==> src/rtl/demux_stream_n.sv <==
// demux_stream_n
// Registered 1-to-N stream demultiplexer with a valid/ready handshake on
// the input and on each output channel. An accepted word goes either to the
// channel selected by key or, in broadcast mode, to every channel. Each
// channel holds its word in a one-entry register until its consumer takes it.
// A word whose key names no channel is accepted and dropped, and
// drop_count records it, saturating at 255.
//
// Ports
//   clk, rst_n           clock; asynchronous active-low reset
//   in_data, key         input word and destination channel index
//   broadcast            send the word to all channels, ignoring key
//   in_valid, in_ready   input handshake
//   out_data             channel i at [i*WIDTH +: WIDTH]
//   out_valid, out_ready per-channel output handshake
//   drop_count           saturating count of words with an out-of-range key
module demux_stream_n #(
  parameter int WIDTH    = 8,
  parameter int CHANNELS = 4,
  parameter int KEY_W    = 2
) (
  input  logic                      clk,
  input  logic                      rst_n,
  input  logic [WIDTH-1:0]          in_data,
  input  logic [KEY_W-1:0]          key,
  input  logic                      broadcast,
  input  logic                      in_valid,
  output logic                      in_ready,
  output logic [CHANNELS*WIDTH-1:0] out_data,
  output logic [CHANNELS-1:0]       out_valid,
  input  logic [CHANNELS-1:0]       out_ready,
  output logic [7:0]                drop_count
);

  localparam logic [31:0] CH_U = 32'(CHANNELS);

  logic [CHANNELS-1:0] free;
  logic [CHANNELS-1:0] sel;
  logic [CHANNELS-1:0] load;
  logic                key_ok;
  logic                in_hs;

  assign free   = ~out_valid | out_ready;
  assign key_ok = 32'(key) < CH_U;

  // One-hot decode of key; all zero when key names no channel, so an
  // out-of-range key never indexes past the channel vector.
  always_comb begin
    sel = '0;
    for (int i = 0; i < CHANNELS; i++) begin
      sel[i] = key_ok && (key == KEY_W'(i));
    end
  end

  // An invalid key is always accepted so the stream never stalls on garbage.
  always_comb begin
    if (broadcast)   in_ready = &free;
    else if (key_ok) in_ready = |(sel & free);
    else             in_ready = 1'b1;
  end

  assign in_hs = in_valid & in_ready;
  assign load  = {CHANNELS{in_hs}} & ({CHANNELS{broadcast}} | sel);

  // A reload on the same edge as a drain keeps out_valid high, giving
  // full throughput without a bubble.
  always_ff @(posedge clk or negedge rst_n) begin
    if (!rst_n) begin
      out_valid <= '0;
      out_data  <= '0;
    end else begin
      for (int i = 0; i < CHANNELS; i++) begin
        if (load[i]) begin
          out_data[i*WIDTH +: WIDTH] <= in_data;
          out_valid[i]               <= 1'b1;
        end else if (out_ready[i]) begin
          out_valid[i] <= 1'b0;
        end
      end
    end
  end

  always_ff @(posedge clk or negedge rst_n) begin
    if (!rst_n) begin
      drop_count <= 8'd0;
    end else if (in_hs && !broadcast && !key_ok && drop_count != 8'hFF) begin
      drop_count <= drop_count + 8'd1;
    end
  end

endmodule
==> config.mk <==
export PLATFORM = asap7
export DESIGN_NAME = demux_stream_n
export DESIGN_NICKNAME = d
export VERILOG_FILES = /design/src/rtl/demux_stream_n.sv
export SDC_FILE = /design/constraint.sdc
export NUM_CORES = 1
export LEC_CHECK = 0
export BUFFER_PORTS_ARGS = -buffer_cell BUFx2_ASAP7_75t_R
export CORE_MARGIN = 1.2
export CORE_UTILIZATION = 40
export CORNER = BC
export CTS_BUF_LIST = BUFx16f_ASAP7_75t_R
export DETAILED_ROUTE_END_ITERATION = 10
export PLACE_DENSITY = 0.74
export SETUP_SLACK_MARGIN = 10.0
export SKIP_CTS_REPAIR_TIMING = 1
export SLEW_MARGIN = 25
export SYNTH_ARGS = -nofsm -noshare
export SYNTH_HDL_FRONTEND = slang
export SYNTH_SLANG_ARGS = --single-unit
==> constraint.sdc <==
# times in ps, capacitances in fF
create_clock -name clk -period 400 [get_ports clk]
set_input_delay 80 -clock clk [delete_from_list [all_inputs] [get_ports clk]]
set_output_delay 80 -clock clk [all_outputs]
set_load 0.5 [all_outputs]
==> flow_summary_export.csv, run 1 <==
group,metric,value,unit
status,outcome,"finished, final reports clean",
drt,wl_per_cell,1.73,um
synth,synth_top_cells_by_count,"INVx1 (41), DFFASRHQNx1 (36), AND3x1 (24), AO21x2 (20), AO21x1 (15)",
timing,grt_setup_unrepaired,"no",
synth,synth_xor_area_share,0,%
place,place_area,32.0,sq um
floorplan,coreArea,62.6,sq um
floorplan,io_pins,63,
synth,ys.flop_type,"DFFASRHQNx1",
synth,postSynthAreaPerCell,0.142,sq um
drt,wirelength,568,um
synth,async_flop_share,100,%
cells_and_area,fillers,354,
synth,yosysTopAreaCell,"DFFASRHQNx1",
cells_and_area,syn2layout_area_growth,29.2,%
drt,first_pass_iters,3,
place,gp_congestion,0.550,
worst_setup_path,critical_path.max_fanout,10,
global_route,grt-ovfl-total,0,
power_and_ir_drop,leakagePower,14.8,nW
cells_and_area,drive_gt1_share,33.2,%
timing,tightestPinTransition,123,ps
timing,fin_setup_tns,0,ps
power_and_ir_drop,power_density,16200,nW/um^2
cells_and_area,fin_nets,289,
global_route,grt_max_degree,37,
timing,fmax,3270,MHz
cells_and_area,multi_input_area,9.03,sq um
synth,synthesis.area,26.1,sq um
worst_setup_path,start_kind,"input port",
drt,m2_length,209,um
worst_setup_path,cp.arrival,226,ps
cells_and_area,regArea,13.6,sq um
clock_tree,cts_buffers,5,
drt,drc_errors,0,
synth,synth.distinct_cells,25,
timing,slew_violations,0,
worst_setup_path,critical_path_class,"input port to output pin",
hold_path,min_path_type,"flop to flop",
timing,relSlewSlack,61.6,%
synth,ys_seq_area_share,52.3,%
drt,vias_per_cell,5.88,
worst_setup_path,crit_path_end_kind,"output pin",
floorplan,start_util,41.7,%
place,hpwl,416,um
timing,setup_violations,0,
cells_and_area,fin_area,33.7,sq um
clock_tree,cts_root_buffer,"BUFx16f",
timing,finalCriticalPeriod,306,ps
clock_tree,path_clk_slew,7,ps
floorplan,dieArea,110,sq um
clock_tree,cts_tree,"done",
synth,synthAdderAreaFrac,0,%
clock_tree,htreeDepth,2,
drt,vias,1934,
synth,synth_top_area_share,52.3,%
global_route,grt_pass1_vias,1788,
place,port_buffers,54,
drt,drtIter0Drc,59,
floorplan,die_w,10.5,um
timing,hold_violations,0,
synth,netlist_top_cells_area,"DFFASRHQNx1 (52%), AND3x1 (8.0%), AO21x2 (7.8%), INVx1 (6.9%), AO21x1 (5.0%)",
job,cap_violations,0,
clock_tree,clock_latency,31,ps
synth,yosysWarnings,1,
drt,wl_m3,261,um
timing,hold_ws,49.7,ps
synth,yosysMostFrequentCell,"INVx1",
synth,synth_compound_gate_area_share,18.9,%
global_route,grt_usage,6.49,%
timing,clock_skew,1.49,ps
global_route,grt_pass1_wl,905,um
clock_tree,cts_sinks,36,
power_and_ir_drop,ir_worst_vdd,0.00371,V
synth,synth_comb_area_leader,"compound AO/OA/AOI/OAI gates",
synth,syn_inst,184,
drt,wl_m4,58,um
timing,period_share,76.6,%
drt,final_antenna_net_count,0,
clock_tree,cts_buffer_depth,2,
synth,synth-simple-area-share,15.6,%
worst_setup_path,cp.required,320,ps
floorplan,placementRows,29,
cells_and_area,antenna_cells,0,
floorplan,die_h,10.5,um
synth,ys_ff_latch,36,
[layout by cell type, fill, tap and decap left out]
master	count
TIEHIx1	36
OR4x1	1
OA222x2	1
OR5x1	2
AO21x1	15
TIELOx1	8
AND2x6	1
AO21x2	20
AO22x1	1
AND3x1	24
OAI22x1	1
BUFx2	54
DFFASRHQNx1	36
NOR3x1	1
AOI21x1	8
NAND2x2	1
OA21x2	2
BUFx16f	5
INVx1	42
INVx2	1
NOR2x1	4
NAND2x1	2
OR2x2	4
NAND3x2	1
[per-stage QoR]
| stage | utilization, % | power, W | cells | setup slack (ps) |
|---|---|---|---|---|
| detailed placement | 51.2 | 0.000381 | 322 | 93.5 |
| floorplan | - | 0.000320 | 226 | 145 |
| finish | 53.9 | 0.000548 | 329 | 93.8 |
| global placement | 51.2 | 0.000380 | 322 | 95.5 |
| global route | 53.9 | 0.000567 | 329 | 88.5 |
| CTS | 53.9 | 0.000551 | 329 | 93.4 |
[per-layer routing]
metal	track usage (%)	share of wire, %	vias to the layer above
M2	14.5	37	1036
M1	-	-	707
M7	0	0	-
M4	2.48	10	42
M5	2.96	6.7	0
M6	0	0	0
M3	12.0	46	149
[area by class of cell]
| type | instances | area share (%) |
|---|---|---|
| sequential | 36 | 40.5 |
| multi-input combinational | 89 | 26.8 |
| timing repair buffer | 54 | 11.7 |
| tie | 44 | 5.71 |
| inverter | 41 | 5.32 |
| tap | 58 | 5.02 |
| clock buffer | 5 | 4.76 |
| clock inverter | 2 | 0.303 |
[sequential cells by signal (all words and copies together), names as in the netlist]
name       count
out_data      32
out_valid      4
[worst max-delay path: stages]
cell     delay (ps)
BUFx2            14
OA222x2          31
AO22x1           52
OA21x2           25
AO21x1           11
BUFx2            12
[where the power goes]
part	total [W]	switching, W	internal [W]
logic	0.000183	0.0000795	0.000103
registers	0.000196	0.0000188	0.000177
clock network	0.000169	0.0000546	0.000115
total	0.000548	0.000153	0.000395
[cell families after synthesis]
logic type | after synthesis
other | 2
DFF | 36
buffers and inverters | 57
and+or+nand+nor | 41
AOI/OAI and AO/OA | 48
[path summary, 6_finish.rpt]
path	depth (start not counted)	slack [ps]	to	start
worst max-delay path	6	94	in_ready	out_ready[2]
min in group asynchronous	1	71	out_valid[2]	rst_n
max in group asynchronous	1	303	out_data[22]	rst_n
worst min-delay path	2	50	out_data[13]	out_data[13]
worst min register to register	2	50	out_data[13]	out_data[13]
worst max register to register	4	186	out_data[23]	out_valid[2]
(Power assumes the default switching activity.)
==> run 2, diff against run 1 <==
--- a/config.mk
+++ b/config.mk
@@ -5,6 +5,7 @@
 export SDC_FILE = /design/constraint.sdc
 export NUM_CORES = 1
 export LEC_CHECK = 0
+export ABC_AREA = 1
 export BUFFER_PORTS_ARGS = -buffer_cell BUFx2_ASAP7_75t_R
 export CORE_MARGIN = 1.2
 export CORE_UTILIZATION = 40
==> constraint.sdc (replaced) <==
# times in ps, capacitances in fF
create_clock -name clk -period 265 [get_ports clk]
set_input_delay 53 -clock clk [delete_from_list [all_inputs] [get_ports clk]]
set_output_delay 53 -clock clk [all_outputs]
set_load 0.5 [all_outputs]
==> flow_summary_export.csv, run 2 <==
group,metric,value,unit
global_route,grt_pass1_wl,1060,um
cells_and_area,fin_area,42.8,sq um
worst_setup_path,crit_buf_inv,1,
global_route,grt-ovfl-total,0,
cells_and_area,final_common_cell,"BUFx2",
clock_tree,cts_sinks,36,
synth,netlist_top_cells_area,"DFFASRHQNx1 (39%), NOR3x1 (15%), AOI21x1 (12%), NOR2x2 (11%), INVx1 (5.1%)",
worst_setup_path,critical_path.max_fanout,33,
place,place_area,41.0,sq um
power_and_ir_drop,leakagePower,19.3,nW
power_and_ir_drop,clock_power_share,29.9,%
clock_tree,cts_buffers,5,
synth,synth_top_area_share,38.6,%
clock_tree,cts_root_buffer,"BUFx16f",
place,gp_congestion,0.507,
global_route,grt_pass1_vias,2130,
worst_setup_path,start_kind,"flop",
timing,relSlewSlack,58.9,%
cells_and_area,largest-register,"out_data",
floorplan,die_w,11.8,um
synth,syn_inst,242,
cells_and_area,syn2layout_area_growth,21.2,%
synth,ys_ff_latch,36,
power_and_ir_drop,power.internal,0.000583,W
timing,grt_setup_unrepaired,"no",
power_and_ir_drop,power.switching,0.000296,W
worst_setup_path,cpLargestDelayFamily,"simple AND/OR/NAND/NOR gates",
cells_and_area,fin_nets,340,
drt,vias_per_cell,5.71,
synth,async_flop_share,100,%
timing,finalCriticalPeriod,212,ps
clock_tree,clock_latency,32,ps
drt,vias,2232,
synth,postSynthAreaPerCell,0.146,sq um
drt,drc_errors,0,
worst_setup_path,cp.arrival,229,ps
timing,fin_setup_tns,0,ps
cells_and_area,instances_no_fill,391,
hold_path,min_path_type,"input port to asynchronous set/reset pin",
global_route,grt_usage,5.99,%
power_and_ir_drop,sw_frac_of_total,33.7,%
worst_setup_path,cp.required,282,ps
worst_setup_path,max_stage_delay,50,ps
worst_setup_path,regToRegSetupSlack,53,ps
timing,period_share,79.8,%
drt,drtIter0Drc,47,
synth,ys_seq_area_share,38.6,%
floorplan,io_pins,63,
place,dp.cells,383,
clock_tree,htreeDepth,2,
job,cap_violations,0,
drt,wirelength,656,um
cells_and_area,drive_gt1_share,32.8,%
timing,tightestPinTransition,132,ps
synth,ys.flop_type,"DFFASRHQNx1",
synth,synth.distinct_cells,21,
worst_setup_path,critical_path_class,"flop to flop",
clock_tree,cts_tree,"done",
drt,wl_per_cell,1.68,um
timing,setup_violations,0,
floorplan,dieArea,139,sq um
clock_tree,cts_buffer_depth,2,
clock_tree,path_clk_slew,8,ps
cells_and_area,top_regs,"out_data x32, out_valid x4",
floorplan,placementRows,34,
power_and_ir_drop,seqPwrFrac,32.9,%
place,hpwl,509,um
floorplan,start_util,41.2,%
synth,yosysWarnings,1,
timing,fmax,4730,MHz
worst_setup_path,crit_path_end_kind,"flop",
power_and_ir_drop,p_comb_share,37.2,%
floorplan,coreArea,85.8,sq um
drt,final_antenna_net_count,0,
status,outcome,"finished, final reports clean",
cells_and_area,largest_reg_flops,32,
synth,yosysMostFrequentCell,"INVx1",
synth,yosysTopAreaCell,"DFFASRHQNx1",
timing,hold_violations,0,
floorplan,die_h,11.8,um
worst_setup_path,path_common_cell,"NOR2x1",
synth,synth_top_cells_by_count,"INVx1 (41), DFFASRHQNx1 (36), AOI21x1 (35), NOR3x1 (32), NOR2x2 (27)",
power_and_ir_drop,power_density,20500,nW/um^2
drt,first_pass_iters,4,
global_route,grt_max_degree,37,
worst_setup_path,crit_slowest_cell,"DFFASRHQNx1",
synth,synthesis.area,35.3,sq um
worst_setup_path,cp_cell_sequence,"NOR2x1 -> NOR2x1 -> NAND2x1 -> AOI21x1 -> OAI21x1 -> BUFx6f -> NOR3x1 -> NOR2x2",
cells_and_area,most-common-layout-cells,"BUFx2 (54), INVx1 (41), DFFASRHQNx1 (36), TIEHIx1 (36), AOI21x1 (35)",
timing,slew_violations,0,
timing,clock_skew,2.86,ps
power_and_ir_drop,ir_worst_vdd,0.00499,V
place,port_buffers,54,
cells_and_area,antenna_cells,0,
==> run 2: final cells by class <==
| class | instances | area (sq um) |
|---|---|---|
| fillers | 462 | 43.0 |
| inverters | 47 | 2.19 |
| flip-flops and latches | 36 | 13.6 |
| well taps | 68 | 1.98 |
| tie cells | 44 | 1.92 |
| repair buffers | 58 | 4.40 |
| clock inverters | 3 | 0.175 |
| clock buffers | 5 | 1.60 |
| multi-input cells | 130 | 16.9 |
==> run 2: layer usage <==
metal	wire length, um	vias to the layer above	track usage (%)
M1	-	845	-
M2	228	1228	12.8
M3	325	123	11.9
M4	70	36	2.63
M5	32	0	2.06
M6	0	0	0
M7	0	-	0
==> run 2: worst paths after layout <==
kind | startpoint | endpoint | cells past startpoint
max | out_valid[3] | out_data[26] | 8
min | rst_n | out_data[27] | 1
max reg2reg | out_valid[3] | out_data[26] | 8
min reg2reg | out_data[8] | out_data[8] | 3
max in group asynchronous | rst_n | out_data[0] | 1
min in group clk | out_ready[0] | out_valid[0] | 4
==> run 2: worst reg2reg max path: cells and delay by family (launching register included) <==
family / cells / stage delay, ps
flip-flops: 1 / 50
AO/OA/AOI/OAI: 2 / 21
buffers and inverters: 1 / 31
AND/OR/NAND/NOR: 5 / 97
==> run 2: cell families (layout without fill, tap and decap cells) <==
logic type | Yosys count | in the layout | synth area share (%)
other | 2 | 44 | 0.248
flip-flops | 36 | 36 | 38.6
buffers and inverters | 74 | 113 | 13.3
AND/OR/NAND/NOR | 84 | 84 | 32.8
AO/OA/AOI/OAI | 46 | 46 | 15.0
==> run 2: power groups by stage <==
stage	Combinational (W)	Clock, W	Sequential [W]
after floorplan	0.000249	0	0.000291
after global placement	0.000328	0	0.000292
after detailed placement	0.000331	0	0.000293
after CTS	0.000332	0.000265	0.000290
after global routing	0.000347	0.000271	0.000292
final	0.000327	0.000263	0.000290
==> run 2: through the flow <==
stage | hold slack (ps) | util [%] | setup slack (ps) | power (W)
detailed placement | 48.6 | 47.8 | 41.7 | 0.000624
floorplan | 36.1 | - | 73.0 | 0.000540
global route | 44.2 | 49.9 | 47.9 | 0.000910
finish | 37.1 | 49.9 | 53.4 | 0.000879
global placement | 48.2 | 47.8 | 43.3 | 0.000620
CTS | 42.2 | 49.9 | 55.3 | 0.000888
==> run 3, diff against run 2 <==
--- a/config.mk
+++ b/config.mk
@@ -5,7 +5,7 @@
 export SDC_FILE = /design/constraint.sdc
 export NUM_CORES = 1
 export LEC_CHECK = 0
-export ABC_AREA = 1
+export ABC_AREA = 0
 export BUFFER_PORTS_ARGS = -buffer_cell BUFx2_ASAP7_75t_R
 export CORE_MARGIN = 1.2
 export CORE_UTILIZATION = 40
==> constraint.sdc (replaced) <==
# times in ps, capacitances in fF
create_clock -name clk -period 210 [get_ports clk]
set_input_delay 42 -clock clk [delete_from_list [all_inputs] [get_ports clk]]
set_output_delay 42 -clock clk [all_outputs]
set_load 0.5 [all_outputs]
==> flow_summary_export.csv, run 3 (synthesis results as in run 1) <==
group,metric,value,unit
status,outcome,"finished, final reports clean",
global_route,grt_max_degree,37,
cells_and_area,antenna_cells,0,
cells_and_area,final_common_cell,"BUFx2",
drt,wl_m3,245,um
timing,hold_violations,0,
cells_and_area,most-common-layout-cells,"BUFx2 (53), INVx1 (42), DFFASRHQNx1 (36), TIEHIx1 (36), AND3x1 (24)",
timing,grt_setup_unrepaired,"yes",
power_and_ir_drop,ir_worst_vdd,0.00987,V
worst_setup_path,critical_path.max_fanout,3,
cells_and_area,instances_no_fill,339,
drt,wirelength,553,um
cells_and_area,fin_nets,299,
worst_setup_path,crit_start,"out_valid[0]",
hold_path,min_path_type,"input port to flop",
power_and_ir_drop,power_density,30500,nW/um^2
power_and_ir_drop,leakagePower,15.9,nW
worst_setup_path,critical_path_class,"flop to output pin",
drt,final_antenna_net_count,0,
cells_and_area,syn2layout_area_growth,32.7,%
global_route,grt_usage,6.36,%
timing,slew_violations,0,
drt,wl_per_cell,1.63,um
worst_setup_path,regToRegSetupSlack,33,ps
worst_setup_path,reg2reg_from,"out_valid[0]",
drt,first_pass_iters,4,
clock_tree,cts_tree,"done",
floorplan,die_h,10.5,um
global_route,grt_pass1_vias,1790,
place,port_buffers,54,
cells_and_area,drive_gt1_share,35.9,%
worst_setup_path,start_kind,"flop",
worst_setup_path,cp.required,168,ps
floorplan,coreArea,62.6,sq um
place,dp.cells,330,
clock_tree,cts_buffers,5,
timing,fmax,4760,MHz
clock_tree,clock_latency,30,ps
worst_setup_path,r2r_cells,5,
drt,vias,1939,
drt,m2_length,200,um
drt,drtIter0Drc,47,
timing,finalCriticalPeriod,210,ps
worst_setup_path,crit_path_end_kind,"output pin",
timing,period_share,100,%
place,hpwl,430,um
floorplan,placementRows,29,
floorplan,die_w,10.5,um
worst_setup_path,cp.arrival,168,ps
clock_tree,cts_root_buffer,"BUFx16f",
worst_setup_path,r2r_end,"out_data[25]",
place,pre_cts_slack,18.8,ps
timing,setup_violations,0,
timing,finalWorstSetupSlack,0.0267,ps
drt,drc_errors,0,
drt,wl_m4,67,um
floorplan,io_pins,63,
timing,relSlewSlack,64.0,%
place,gp_congestion,0.551,
timing,tightestPinTransition,115,ps
global_route,grt-ovfl-total,0,
timing,clock_skew,1.85,ps
clock_tree,cts_buffer_depth,2,
global_route,grt_pass1_wl,885,um
floorplan,dieArea,110,sq um
cells_and_area,top_regs,"out_data x32, out_valid x4",
drt,vias_per_cell,5.72,
floorplan,start_util,41.7,%
clock_tree,htreeDepth,2,
cells_and_area,largest_reg_flops,32,
job,cap_violations,0,
clock_tree,path_clk_slew,8,ps
cells_and_area,largest-register,"out_data",
clock_tree,cts_sinks,36,
worst_setup_path,endpoint,"in_ready",
[run 3: cell types whose count changed in the layout (fill, tap and decap cells not counted), sizes merged, moves of 4 or more]
cell / previous run / this run
AO21: 4 / 35
NAND2: 7 / 3
AND3: 0 / 24
INV: 50 / 43
OAI21: 4 / 0
NOR2: 41 / 4
AOI21: 35 / 8
NOR3: 32 / 1
BUF: 63 / 69
OR2: 0 / 4
[run 3: cell type report]
type / instances / area, sq um
tie: 44 / 1.92
inverter: 41 / 1.79
multi-input combinational: 89 / 9.04
timing repair buffer: 64 / 4.83
tap: 58 / 1.69
fill: 329 / 27.9
clock buffer: 5 / 1.60
sequential: 36 / 13.6
clock inverter: 2 / 0.102
[run 3: critical path, stage by stage (launching register included)]
cell         delay (ps)
DFFASRHQNx1          45
OA222x2              31
AO22x2               21
OA21x2               13
AO21x1               15
BUFx3                12
[run 3: worst min path at each step]
stage	start	to	slack [ps]	cells past startpoint
2_1_floorplan	rst_n	out_data[0]	25	0
6_report	in_data[0]	out_data[0]	30	2
4_1_cts	in_data[0]	out_data[0]	29	2
3_3_place_gp	out_data[14]	out_data[14]	49	2
5_1_grt	in_data[0]	out_data[0]	29	2
3_5_place_dp	out_data[8]	out_data[8]	50	2
[run 3: report_power, final]
group	total, W	internal, W	switching, W
registers	0.000370	0.000337	0.0000339
clock network	0.000323	0.000219	0.000105
logic	0.000362	0.000207	0.000156
[run 3: through the flow]
| step | cell area [sq um] | TNS (ps) | hold WS [ps] | utilization [%] | power, W |
|---|---|---|---|---|---|
| 6_report | 34.6 | 0 | 29.7 | 55.3 | 0.00106 |
| 3_5_place_dp | 32.7 | 0 | 50.0 | 52.3 | 0.000734 |
| 2_1_floorplan | 27.9 | 0 | 25.1 | - | 0.000610 |
| 3_3_place_gp | 32.7 | 0 | 49.5 | 52.3 | 0.000731 |
| 5_1_grt | 34.6 | -3.65 | 29.0 | 55.3 | 0.00110 |
| 4_1_cts | 34.4 | -5.43 | 28.7 | 55.0 | 0.00106 |
[run 3: metal layers]
| metal | vias to the layer above | track usage (%) | share of wire [%] |
|---|---|---|---|
| M1 | 727 | - | - |
| M2 | 1024 | 14.0 | 36 |
| M7 | - | 0 | 0 |
| M5 | 0 | 3.26 | 7.1 |
| M3 | 146 | 11.3 | 44 |
| M6 | 0 | 0 | 0 |
| M4 | 42 | 2.96 | 12 |
